$ cat config.mk
export PLATFORM = ihp-sg13g2
export DESIGN_NAME = pipe_hazard_unit_flat
export DESIGN_NICKNAME = d
export VERILOG_FILES = /design/src/rtl/pipe_hazard_unit_if.sv /design/src/rtl/pipe_hazard_unit.sv /design/src/flat_wrapper.sv
export SDC_FILE = /design/constraint.sdc
export NUM_CORES = 1
export LEC_CHECK = 0
export BUFFER_PORTS_ARGS = -buffer_cell sg13g2_buf_2
export CELL_PAD_IN_SITES_DETAIL_PLACEMENT = 0
export CELL_PAD_IN_SITES_GLOBAL_PLACEMENT = 1
export CORE_AREA = 22 22 121 124
export DETAILED_ROUTE_END_ITERATION = 8
export DIE_AREA = 0 0 143 146
export GPL_ROUTABILITY_DRIVEN = 0
export PLACE_DENSITY = 0.87
export SETUP_SLACK_MARGIN = 0.2
export SYNTH_ARGS = -nofsm -noshare
export SYNTH_HDL_FRONTEND = slang
export SYNTH_SLANG_ARGS = --single-unit
$ cat constraint.sdc
create_clock -name clk -period 2.85 [get_ports clk]
set_input_delay 0.57 -clock clk [delete_from_list [all_inputs] [get_ports clk]]
set_output_delay 0.57 -clock clk [all_outputs]
set_load 0.01 [all_outputs]
$ cat src/rtl/pipe_hazard_unit_if.sv
// Decode-side hazard/forwarding bundle: decode drives the ID instruction (master),
// the hazard unit returns stall, operand selects and status (slave).
interface pipe_hazard_unit_if #(
  parameter int REG_BITS = 5,
  parameter int STAGES   = 3
);
  localparam int SW = $clog2(STAGES + 1);

  logic                id_valid;
  logic [REG_BITS-1:0] id_a_reg;
  logic                id_a_used;
  logic [REG_BITS-1:0] id_b_reg;
  logic                id_b_used;
  logic                id_wb_en;
  logic [REG_BITS-1:0] id_wb_reg;
  logic                id_is_load;
  logic                id_is_mul;
  logic                flush;
  logic                stall;
  logic [SW-1:0]       fwd_a_sel;
  logic [SW-1:0]       fwd_b_sel;
  logic [2:0]          inflight;
  logic [31:0]         stall_cnt;

  modport master (
    output id_valid, id_a_reg, id_a_used, id_b_reg, id_b_used,
           id_wb_en, id_wb_reg, id_is_load, id_is_mul, flush,
    input  stall, fwd_a_sel, fwd_b_sel, inflight, stall_cnt
  );

  modport slave (
    input  id_valid, id_a_reg, id_a_used, id_b_reg, id_b_used,
           id_wb_en, id_wb_reg, id_is_load, id_is_mul, flush,
    output stall, fwd_a_sel, fwd_b_sel, inflight, stall_cnt
  );
endinterface

$ cat src/rtl/pipe_hazard_unit.sv
// Scoreboard RAW hazard detector and forwarding-select generator for the decode stage.
// Entry k describes the instruction in stage k (1=EX .. STAGES=WB).
module pipe_hazard_unit #(
  parameter int REG_BITS = 5,
  parameter int STAGES   = 3,
  parameter int MUL_LAT  = 2,
  parameter bit FWD_EN   = 1'b1
) (
  input  logic               clk,
  input  logic               rst_n,
  pipe_hazard_unit_if.slave  hz
);
  localparam int SW = $clog2(STAGES + 1);
  localparam int RW = 3;
  localparam logic [RW-1:0] RDY_ALU  = RW'(2);
  localparam logic [RW-1:0] RDY_LOAD = RW'(3);
  localparam logic [RW-1:0] RDY_MUL  = RW'(1 + MUL_LAT);

  logic [STAGES:1]               valid_q, valid_d;
  logic [STAGES:1]               wb_en_q, wb_en_d;
  logic [STAGES:1][REG_BITS-1:0] reg_q, reg_d;
  logic [STAGES:1][RW-1:0]       rdy_q, rdy_d;
  logic [2:0]                    inflight_q, inflight_d;
  logic [31:0]                   stall_cnt_q, stall_cnt_d;

  logic [1:0][REG_BITS-1:0] src_reg;
  logic [1:0]               src_used;
  logic [1:0]               hazard;
  logic [1:0][SW-1:0]       sel_raw;
  logic                     stall;
  logic                     issue;

  assign src_reg  = {hz.id_b_reg, hz.id_a_reg};
  assign src_used = {hz.id_b_used, hz.id_a_used};

  for (genvar gi = 0; gi < 2; gi++) begin : g_op
    logic          haz;
    logic          found;
    logic [SW-1:0] sel;

    // Ascending scan with a found flag picks the youngest matching producer.
    always_comb begin
      haz   = 1'b0;
      sel   = '0;
      found = 1'b0;
      if (hz.id_valid && src_used[gi] && (src_reg[gi] != '0)) begin
        for (int k = 1; k <= STAGES; k++) begin
          if (!found && valid_q[k] && wb_en_q[k] && (reg_q[k] == src_reg[gi])) begin
            found = 1'b1;
            if (k < STAGES) begin
              if (FWD_EN && ((k + 1) >= int'(rdy_q[k]))) begin
                sel = SW'(k + 1);
              end else begin
                haz = 1'b1;
              end
            end
          end
        end
      end
    end

    assign hazard[gi]  = haz;
    assign sel_raw[gi] = sel;
  end

  assign stall = (|hazard) && !hz.flush;
  assign issue = hz.id_valid && !stall && !hz.flush;

  assign hz.stall     = stall;
  assign hz.fwd_a_sel = stall ? '0 : sel_raw[0];
  assign hz.fwd_b_sel = stall ? '0 : sel_raw[1];
  assign hz.inflight  = inflight_q;
  assign hz.stall_cnt = stall_cnt_q;

  always_comb begin
    valid_d[1] = issue;
    wb_en_d[1] = hz.id_wb_en;
    reg_d[1]   = hz.id_wb_reg;
    if (hz.id_is_load) begin
      rdy_d[1] = RDY_LOAD;
    end else if (hz.id_is_mul) begin
      rdy_d[1] = RDY_MUL;
    end else begin
      rdy_d[1] = RDY_ALU;
    end
  end

  for (genvar gi = 2; gi <= STAGES; gi++) begin : g_shift
    assign valid_d[gi] = valid_q[gi-1];
    assign wb_en_d[gi] = wb_en_q[gi-1];
    assign reg_d[gi]   = reg_q[gi-1];
    assign rdy_d[gi]   = rdy_q[gi-1];
  end

  always_comb begin
    inflight_d = '0;
    for (int k = 1; k <= STAGES; k++) begin
      inflight_d = inflight_d + 3'(valid_d[k]);
    end
  end

  assign stall_cnt_d = (stall && (stall_cnt_q != 32'hFFFF_FFFF)) ? stall_cnt_q + 32'd1
                                                                 : stall_cnt_q;

  always_ff @(posedge clk or negedge rst_n) begin
    if (!rst_n) begin
      valid_q     <= '0;
      wb_en_q     <= '0;
      reg_q       <= '0;
      rdy_q       <= '0;
      inflight_q  <= '0;
      stall_cnt_q <= '0;
    end else begin
      valid_q     <= valid_d;
      wb_en_q     <= wb_en_d;
      reg_q       <= reg_d;
      rdy_q       <= rdy_d;
      inflight_q  <= inflight_d;
      stall_cnt_q <= stall_cnt_d;
    end
  end
endmodule

$ cat src/flat_wrapper.sv
// flat-port wrapper written by rule: the top's interface ports become plain ports
module pipe_hazard_unit_flat 
#(
  parameter int REG_BITS = 5,
  parameter int STAGES   = 3,
  parameter int MUL_LAT  = 2,
  parameter bit FWD_EN   = 1'b1
)
  (clk, rst_n, hz_id_valid, hz_id_a_reg, hz_id_a_used, hz_id_b_reg, hz_id_b_used, hz_id_wb_en, hz_id_wb_reg, hz_id_is_load, hz_id_is_mul, hz_flush, hz_stall, hz_fwd_a_sel, hz_fwd_b_sel, hz_inflight, hz_stall_cnt);
  pipe_hazard_unit_if #(.REG_BITS(REG_BITS), .STAGES(STAGES)) hz_i ();
  input  logic clk;
  input  logic rst_n;
  input wire logic [$bits(hz_i.id_valid)-1:0] hz_id_valid;
  input wire logic [$bits(hz_i.id_a_reg)-1:0] hz_id_a_reg;
  input wire logic [$bits(hz_i.id_a_used)-1:0] hz_id_a_used;
  input wire logic [$bits(hz_i.id_b_reg)-1:0] hz_id_b_reg;
  input wire logic [$bits(hz_i.id_b_used)-1:0] hz_id_b_used;
  input wire logic [$bits(hz_i.id_wb_en)-1:0] hz_id_wb_en;
  input wire logic [$bits(hz_i.id_wb_reg)-1:0] hz_id_wb_reg;
  input wire logic [$bits(hz_i.id_is_load)-1:0] hz_id_is_load;
  input wire logic [$bits(hz_i.id_is_mul)-1:0] hz_id_is_mul;
  input wire logic [$bits(hz_i.flush)-1:0] hz_flush;
  output wire logic [$bits(hz_i.stall)-1:0] hz_stall;
  output wire logic [$bits(hz_i.fwd_a_sel)-1:0] hz_fwd_a_sel;
  output wire logic [$bits(hz_i.fwd_b_sel)-1:0] hz_fwd_b_sel;
  output wire logic [$bits(hz_i.inflight)-1:0] hz_inflight;
  output wire logic [$bits(hz_i.stall_cnt)-1:0] hz_stall_cnt;
  assign hz_i.id_valid = hz_id_valid;
  assign hz_i.id_a_reg = hz_id_a_reg;
  assign hz_i.id_a_used = hz_id_a_used;
  assign hz_i.id_b_reg = hz_id_b_reg;
  assign hz_i.id_b_used = hz_id_b_used;
  assign hz_i.id_wb_en = hz_id_wb_en;
  assign hz_i.id_wb_reg = hz_id_wb_reg;
  assign hz_i.id_is_load = hz_id_is_load;
  assign hz_i.id_is_mul = hz_id_is_mul;
  assign hz_i.flush = hz_flush;
  assign hz_stall = hz_i.stall;
  assign hz_fwd_a_sel = hz_i.fwd_a_sel;
  assign hz_fwd_b_sel = hz_i.fwd_b_sel;
  assign hz_inflight = hz_i.inflight;
  assign hz_stall_cnt = hz_i.stall_cnt;
  pipe_hazard_unit #(.REG_BITS(REG_BITS), .STAGES(STAGES), .MUL_LAT(MUL_LAT), .FWD_EN(FWD_EN)) u_core (.clk(clk), .rst_n(rst_n), .hz(hz_i));
endmodule
==> results of run 1 <==
## power groups by stage
stage | combinational (mW) | clock (mW) | sequential [mW]
finish | 0.0547 | 0.274 | 0.957
CTS | 0.0552 | 0.284 | 0.957
global placement | 0.0537 | 0 | 0.969
global route | 0.0605 | 0.306 | 0.956
detailed placement | 0.0550 | 0 | 0.969
floorplan | 0.0233 | 0 | 0.969
## state kept, by name, summed over array words and instances, names as in the netlist
signal,count
u_core.hz.inflight,2
u_core.hz.stall_cnt,32
u_core.rdy_d,2
u_core.reg_d,10
u_core.valid_q,2
u_core.wb_en_q,2
## placed cells by master (no fill, tap or decap)
master	instances
a21o_1	1
a21oi_1	6
and2_1	6
and3_1	1
and4_1	6
and4_2	1
buf_1	11
buf_2	62
buf_4	9
dfrbpq_1	50
inv_1	15
mux2_1	1
nand2_1	15
nand2b_1	3
nand2b_2	2
nand3_1	20
nand4_1	19
nor2_1	8
nor2_2	1
nor3_1	1
nor4_1	4
nor4_2	2
o21ai_1	5
or2_1	5
or3_1	2
or4_1	1
tiehi	1
tielo	1
xnor2_1	39
xor2_1	13
## cell type report
| class | count | area (sq um) |
|---|---|---|
| multi-input combinational | 162 | 1860 |
| fill | 554 | 4540 |
| timing repair buffer | 73 | 642 |
| clock buffer | 9 | 131 |
| inverter | 9 | 49.0 |
| tie | 2 | 14.5 |
| clock inverter | 6 | 32.7 |
| sequential | 50 | 2450 |
## path summary, 6_finish.rpt
| path | cells after the start | to | slack (ns) |
|---|---|---|---|
| worst max-delay path | 8 | hz_fwd_a_sel[1] | 0.68 |
| worst min-delay path | 0 | u_core.wb_en_q[2]$_DFF_PN0_ | 0.21 |
| worst max register to register | 8 | u_core.hz.stall_cnt[11]$_DFFE_PN0P_ | 1.19 |
| worst min register to register | 0 | u_core.wb_en_q[2]$_DFF_PN0_ | 0.21 |
| max in group asynchronous | 4 | u_core.reg_d[12]$_DFF_PN0_ | 1.60 |
| min in group asynchronous | 1 | u_core.hz.stall_cnt[7]$_DFFE_PN0P_ | 0.56 |
## Yosys cell counts (2+ instances only)
| cell type | count | area share, % |
|---|---|---|
| a21oi_1 | 6 | 1.2 |
| and2_1 | 6 | 1.2 |
| and4_1 | 6 | 2.0 |
| buf_2 | 2 | 0.41 |
| buf_8 | 2 | 1.1 |
| dfrbpq_1 | 50 | 55 |
| inv_1 | 9 | 1.1 |
| nand2_1 | 15 | 2.4 |
| nand2b_1 | 3 | 0.61 |
| nand2b_2 | 2 | 0.65 |
| nand3_1 | 20 | 4.1 |
| nand4_1 | 19 | 4.6 |
| nor2_1 | 8 | 1.3 |
| nor4_1 | 4 | 0.98 |
| nor4_2 | 2 | 0.98 |
| o21ai_1 | 5 | 1.0 |
| or2_1 | 5 | 1.0 |
| or3_1 | 2 | 0.57 |
| xnor2_1 | 39 | 13 |
| xor2_1 | 13 | 4.2 |
## cell families after synthesis
| kind of cell | synth area share, % |
|---|---|
| XOR/XNOR | 16.9 |
| AO/OA/AOI/OAI | 2.52 |
| buffers and inverters | 3.05 |
| multiplexers | 0.407 |
| AND/OR/NAND/NOR | 21.8 |
| flip-flops | 54.9 |
| other | 0.325 |
## routing by layer
metal	track usage [%]	vias up	routed length, um
Metal3	8.50	14	3710
Metal1	-	981	-
Metal4	0.0221	0	79
Metal2	13.6	792	4240
Metal5	0	-	0
==> run metrics, run 1 <==
synthesized area 4460 sq um; Final Hold Viols 0; Worst setup EP type output port; CTS sink count 50; minimum clock period 2.17 ns; Avg Cell Area, Syn 19.5 sq um; CTS tree done; ANT cells 0; global-route wire length before repair 12.3 mm; DR iter-0 viols 88; CP Data Arrival Time 1.60 ns; vias post-DR 1787; post-route cell area 5180 sq um; Worst R2R Start u_core.reg_d[7]$_DFF_PN0_; # placed instances 296; worst hold slack 0.213 ns; fmax 0.461 GHz; ANT nets after route 0; CP required 2.28 ns; CTS Hold Bufs 0; RSZ-0062 raised after global routing false; crit-path cells buf_2 > xor2_1 > nor4_2 > nand2_1 > o21ai_1 > or2_1 > o21ai_1 > buf_2; share of layout cells above drive strength 1 24.8%; clock slew at reported path FFs 0.05 ns; maxcap violations 0; YS warnings 1; CTS max path bufs 2; dpl hpwl 6.39 mm; Static Leak 307 nW; HP Class reg -> reg; setup tns final 0 ns; top_reg_cell synth dfrbpq_1; boundary pin count 64; CP max stage delay 0.22 ns; initial core utilization 45.9%; first-pass iteration count of the detailed router 4; CTS resizes 0; pin count of the biggest net entering global routing 9; post-synthesis sequential area ratio 54.9%; Setup Crit Path Kind in -> out; DR WL/cell 25.8 um; dpl cell area 5020 sq um; P_int 1.10 mW; drt total wl 8.03 mm; Avg Vias per Cell 5.75; Worst-Skew Late Latency 0.24 ns; peak supply drop 0.00127 V; final non-filler cell total 311; #FFs+latches synth 50; final setup margin 0.680 ns; clock power share 21.3%; Finished Core Util 53.3%; die width 143 um; die area 20900 sq um; tap cells 0; Slew Limit Fails 0; Setup crit start hz_id_a_reg[2]; Setup Skew 0.00444 ns; Reg power frac 74.4%; Psw 0.187 mW; row count 26; Worst-Margin Slew 0.343 ns; slew margin rel. 86.3%; crit start category primary input; CTS root buf buf_4; switch share 14.5%; Crit Path Max Fanout 4; family with the most delay on the worst path simple AND/OR/NAND/NOR gates; Port Buffers 62; die height 146 um; status finished clean; number of global-route vias before repair 1965; final net count 331; Tcrit/Tclk final 76.1%; Gate power share 4.3%; Syn Inst Count 229; Crit-path slowest cell nor4_2; CTS buffer count 9; Pwr Total 1.29 mW; H-tree depth 3; GR Overflow Total 0; WP buf/inv 2; synth unique cells 31; Pwr per Cell Area 248 nW/um^2; Setup Buffers After CTS 0; Final Setup Violations 0; max-fanout violation count 0; post-synth net total 253; Setup WS pre-CTS 0.681 ns; Placeable Area 9720 sq um; Area Growth Syn to Fin 16.1%; initial antenna violation count 0; All-Layer GR Usage 5.39%; hold path start u_core.wb_en_q[1]$_DFF_PN0_; drc violations 0
Note: power is estimated with default switching activity, not from simulation.
==> inputs of run 2 (changes only) <==
--- a/config.mk
+++ b/config.mk
@@ -8,11 +8,11 @@
 export BUFFER_PORTS_ARGS = -buffer_cell sg13g2_buf_2
 export CELL_PAD_IN_SITES_DETAIL_PLACEMENT = 0
 export CELL_PAD_IN_SITES_GLOBAL_PLACEMENT = 1
-export CORE_AREA = 22 22 121 124
+export CORE_AREA = 22 22 130 133
 export DETAILED_ROUTE_END_ITERATION = 8
-export DIE_AREA = 0 0 143 146
+export DIE_AREA = 0 0 152 155
 export GPL_ROUTABILITY_DRIVEN = 0
-export PLACE_DENSITY = 0.87
+export PLACE_DENSITY = 0.78
 export SETUP_SLACK_MARGIN = 0.2
 export SYNTH_ARGS = -nofsm -noshare
 export SYNTH_HDL_FRONTEND = slang
==> constraint.sdc (replaced) <==
create_clock -name clk -period 1.75 [get_ports clk]
set_input_delay 0.35 -clock clk [delete_from_list [all_inputs] [get_ports clk]]
set_output_delay 0.35 -clock clk [all_outputs]
set_load 0.01 [all_outputs]
==> run 2 against run 1 <==
Against the previous run: non-clock buffer count grew 42; worst setup slack lost 0.61 ns; sequential share of layout area shrank 5.0 points; global-route usage shrank 0.27 points; largest cell class unchanged; largest power group unchanged.
==> run metrics, run 2 (same netlist as run 1, synthesis figures left out) <==
status finished clean; initial antenna violation count 0; CTS sink count 50; DR WL/cell 25.5 um; vias post-DR 1995; max-fanout violation count 0; Setup WS pre-CTS 0.0439 ns; Tcrit/Tclk final 95.7%; GR Overflow Total 0; drc violations 0; tap cells 0; die width 152 um; Multi-input gate area 1950 sq um; CTS tree done; Crit Path Max Fanout 3; # placed instances 299; Final Setup Violations 0; hold path start hz_id_wb_reg[3]; RSZ-0062 raised after global routing true; Pwr Total 2.11 mW; most frequent cells in the layout buf_2 (68), dfrbpq_1 (46), xnor2_1 (39), buf_1 (39), nand3_1 (20); post-route cell area 5810 sq um; HP Class in -> reg; Setup crit start hz_id_a_reg[0]; All-Layer GR Usage 5.12%; DR iter-0 viols 80; Worst setup EP type output port; Worst-Margin Slew 0.231 ns; CP required 1.40 ns; global-route wire length before repair 13.4 mm; crit start category primary input; Slew Limit Fails 0; Pwr per Cell Area 363 nW/um^2; dpl cell area 5040 sq um; setup tns final 0 ns; Area Growth Syn to Fin 30.2%; row count 29; Port Buffers 62; peak supply drop 0.00309 V; ANT nets after route 0; most common cell after layout, fill and taps aside buf_2; Final Hold Viols 0; clock slew at reported path FFs 0.05 ns; number of global-route vias before repair 2029; fmax 0.597 GHz; CTS Hold Bufs 0; dpl hpwl 6.77 mm; H-tree depth 3; share of layout cells above drive strength 1 30.6%; drt total wl 8.99 mm; final net count 373; CTS buffer count 9; die height 155 um; Placeable Area 11800 sq um; final non-filler cell total 353; Setup Crit Path Kind in -> out; Static Leak 409 nW; boundary pin count 64; maxcap violations 0; CTS root buf buf_4; Setup Skew 0.00847 ns; ANT cells 0; CP Data Arrival Time 1.33 ns; first-pass iteration count of the detailed router 4; die area 23600 sq um; CTS max path bufs 2; pin count of the biggest net entering global routing 9; minimum clock period 1.68 ns; slew margin rel. 90.8%; register area 2460 sq um; Avg Vias per Cell 5.65; filler cell count 678; Worst R2R Start u_core.reg_d[6]$_DFF_PN0_; Worst-Skew Late Latency 0.23 ns; max reg flops 32; final setup margin 0.0746 ns; initial core utilization 37.8%
-- run 2: per-layer routing --
layer,track usage (%),wire length (um),up-vias
Metal1,-,-,1071
Metal2,12.6,4810,878
Metal3,8.31,3940,46
Metal4,0.0991,235,0
Metal5,0,0,-
-- run 2: path summary, 6_finish.rpt --
check	slack, ns	endpoint	cells after the start
max reg2reg	0.14	u_core.hz.stall_cnt[14]$_DFFE_PN0P_	12
min reg2reg	0.21	u_core.wb_en_q[2]$_DFF_PN0_	0
max in group asynchronous	0.91	u_core.reg_d[9]$_DFF_PN0_	3
min in group asynchronous	0.36	u_core.hz.stall_cnt[10]$_DFFE_PN0P_	1
max	0.07	hz_fwd_a_sel[1]	8
min	0.20	u_core.reg_d[8]$_DFF_PN0_	1
-- run 2: critical path, cell delays in order --
cell,delay [ns]
buf_2,0.08
xor2_1,0.12
nor4_2,0.20
nand2_1,0.12
o21ai_1,0.13
or2_1,0.14
o21ai_1,0.08
buf_2,0.10
-- run 2: repair_timing --
action	4_1_cts	5_1_grt
setup endpoints to repair	5	40
gates resized for setup	11	29
pin swaps	16	19
cloned	0	0
setup buffers	28	11
-- run 2: cell type report --
| type | instances | area share (%) |
|---|---|---|
| Clock buffer | 9 | 2.25 |
| Tie cell | 2 | 0.250 |
| Inverter | 9 | 0.843 |
| Timing Repair Buffer | 115 | 20.2 |
| Clock inverter | 6 | 0.562 |
| Sequential cell | 50 | 42.3 |
| Multi-Input combinational cell | 162 | 33.6 |
-- run 2: report_power, final --
group / internal (mW) / switching, mW
registers: 1.55 / 0.00940
clock network: 0.200 / 0.250
logic: 0.0462 / 0.0548
-- run 2: per-stage QoR --
stage,utilization [%],hold slack [ns]
floorplan,-,0.193
detailed placement,42.8,0.196
CTS,46.5,0.190
global placement,42.8,0.198
global route,49.3,0.174
finish,49.3,0.203
==> inputs of run 3 (changes only) <==
--- a/config.mk
+++ b/config.mk
@@ -12,7 +12,7 @@
 export DETAILED_ROUTE_END_ITERATION = 8
 export DIE_AREA = 0 0 152 155
 export GPL_ROUTABILITY_DRIVEN = 0
-export PLACE_DENSITY = 0.78
+export PLACE_DENSITY_LB_ADDON = 0.08
 export SETUP_SLACK_MARGIN = 0.2
 export SYNTH_ARGS = -nofsm -noshare
 export SYNTH_HDL_FRONTEND = slang
==> run 3 against run 2 <==
Against the previous run: critical path depth rose by 1; sequential share of layout area rose by 2.7 points; die area did not move; final area fell by 6.0%; largest cell class unchanged; non-clock buffer count fell by 16; worst setup slack improved by 0.011 ns; combinational power barely moved; worst hold slack got worse by 0.0028 ns; via count fell by 5.4%; flip-flop and latch count did not move; cell count fell by 4.5%; first-iteration DRC count fell by 19%.
==> run metrics, run 3 (same netlist as run 1, synthesis figures left out) <==
drt total wl 8.67 mm; final net count 357; CTS sink count 50; Avg Vias per Cell 5.60; slew margin rel. 91.9%; minimum clock period 1.66 ns; number of global-route vias before repair 2028; clock slew at reported path FFs 0.05 ns; peak supply drop 0.00297 V; DR iter-0 viols 65; All-Layer GR Usage 5.24%; register area 2460 sq um; tap cells 0; CP required 1.40 ns; Multi-input gate area 1910 sq um; Setup Crit Path Kind in -> out; P_int 1.80 mW; WL Metal2 4.96 mm; Tcrit/Tclk final 95.1%; Worst-Skew Late Latency 0.23 ns; grt Metal2 use 14.3%; Metal3 usage 7.60%; GR Overflow Total 0; post-route cell area 5460 sq um; die width 152 um; grt peak-use layer Metal2; global-route wire length before repair 13.6 mm; Slew Limit Fails 0; ANT nets after route 0; max reg flops 32; WL Metal4 72 um; dpl hpwl 6.77 mm; Reg power frac 73.8%; H-tree depth 3; CP Data Arrival Time 1.31 ns; Final Hold Viols 0; CTS tree done; share of layout cells above drive strength 1 28.8%; Setup Skew 0.00346 ns; Gate power share 4.6%; row count 29; most frequent cells in the layout buf_2 (68), dfrbpq_1 (45), xnor2_1 (39); CTS max path bufs 2; filler cell count 733; HP Class in -> reg; die area 23600 sq um; Worst-Margin Slew 0.203 ns; RSZ-0062 raised after global routing true; CTS buffer count 9; Port Buffers 62; initial antenna violation count 0; clock power share 21.6%; most common cell after layout, fill and taps aside buf_2; GR Util Metal4 0%; switch share 15.1%; ANT cells 0; pin count of the biggest net entering global routing 9; Metal3 WL post-DR 3.65 mm; Pwr Total 2.12 mW; Pwr per Cell Area 388 nW/um^2; vias post-DR 1887; dpl cell area 5110 sq um; Psw 0.320 mW; fmax 0.601 GHz; CTS root buf buf_4; crit start category primary input; first-pass iteration count of the detailed router 4; Area Growth Syn to Fin 22.5%; DR WL/cell 25.7 um; Worst setup EP type output port; boundary pin count 64; Placeable Area 11800 sq um; Final Setup Violations 0; Crit Path Max Fanout 3; status finished clean; maxcap violations 0; initial core utilization 37.8%; die height 155 um; Static Leak 416 nW; drc violations 0; max-fanout violation count 0
==> run 3: cell count changes in the layout (fill, tap and decap cells not counted), sizes merged <==
| cell | change |
|---|---|
| buf | -16 |
==> run 3: power groups by stage <==
stage               sequential [mW]  clock [mW]  combinational [mW]
detailed placement             1.58           0              0.0920
global placement               1.58           0              0.0923
finish                         1.56       0.458              0.0980
global route                   1.56       0.522               0.109
CTS                            1.56       0.483              0.0980
floorplan                      1.58           0              0.0380
==> run 3: area by class of cell <==
| cell class | instances | area share, % |
|---|---|---|
| Clock buffer | 9 | 2.39 |
| Sequential cell | 50 | 45.0 |
| Multi-Input combinational cell | 162 | 35.0 |
| Tie cell | 2 | 0.266 |
| Clock inverter | 6 | 0.598 |
| Timing Repair Buffer | 99 | 15.8 |
| Inverter | 9 | 0.897 |
==> run 3: path summary, 6_finish.rpt <==
path,from,slack [ns],to,cells past startpoint
hold reg to reg,u_core.wb_en_q[1]$_DFF_PN0_,0.21,u_core.wb_en_q[2]$_DFF_PN0_,0
hold / removal,hz_id_wb_reg[4],0.20,u_core.reg_d[9]$_DFF_PN0_,1
setup reg to reg,u_core.reg_d[7]$_DFF_PN0_,0.32,u_core.hz.stall_cnt[20]$_DFFE_PN0P_,9
max in group asynchronous,rst_n,0.95,u_core.reg_d[10]$_DFF_PN0_,3
setup / recovery,hz_id_a_reg[2],0.09,hz_fwd_b_sel[1],9
min in group asynchronous,rst_n,0.37,u_core.hz.stall_cnt[25]$_DFFE_PN0P_,1
==> run 3: layer usage <==
layer | share of wire (%) | up-vias
Metal5 | 0 | -
Metal3 | 42 | 21
Metal1 | - | 1044
Metal2 | 57 | 822
Metal4 | 0.83 | 0
==> run 3: repair_timing <==
item,CTS,global route
setup buffers,13,4
endpoints found under the setup margin,7,26
hold buffers,0,0
hold endpoints to repair,0,0
pin swaps,14,12
gates resized for setup,9,4
==> run 3: critical path: stages <==
cell and delay, ns:
buf_2 0.08, xor2_1 0.11, nor4_2 0.19, buf_1 0.12, nand3_1 0.13, a21oi_2 0.09, or3_1 0.10, a21oi_2 0.05
buf_2 0.09
==> run 3: metrics by stage <==
step           cells  hold WS (ns)  util (%)  worst slack (ns)  setup TNS [ns]
2_1_floorplan    229         0.193         -             0.247               0
3_3_place_gp     305         0.200      43.4            0.0236               0
3_5_place_dp     305         0.199      43.4          -0.00782         -0.0147
4_1_cts          333         0.184      46.0             0.107               0
5_1_grt          337         0.166      46.3          -0.00917        -0.00917
6_report         337         0.201      46.3            0.0861               0
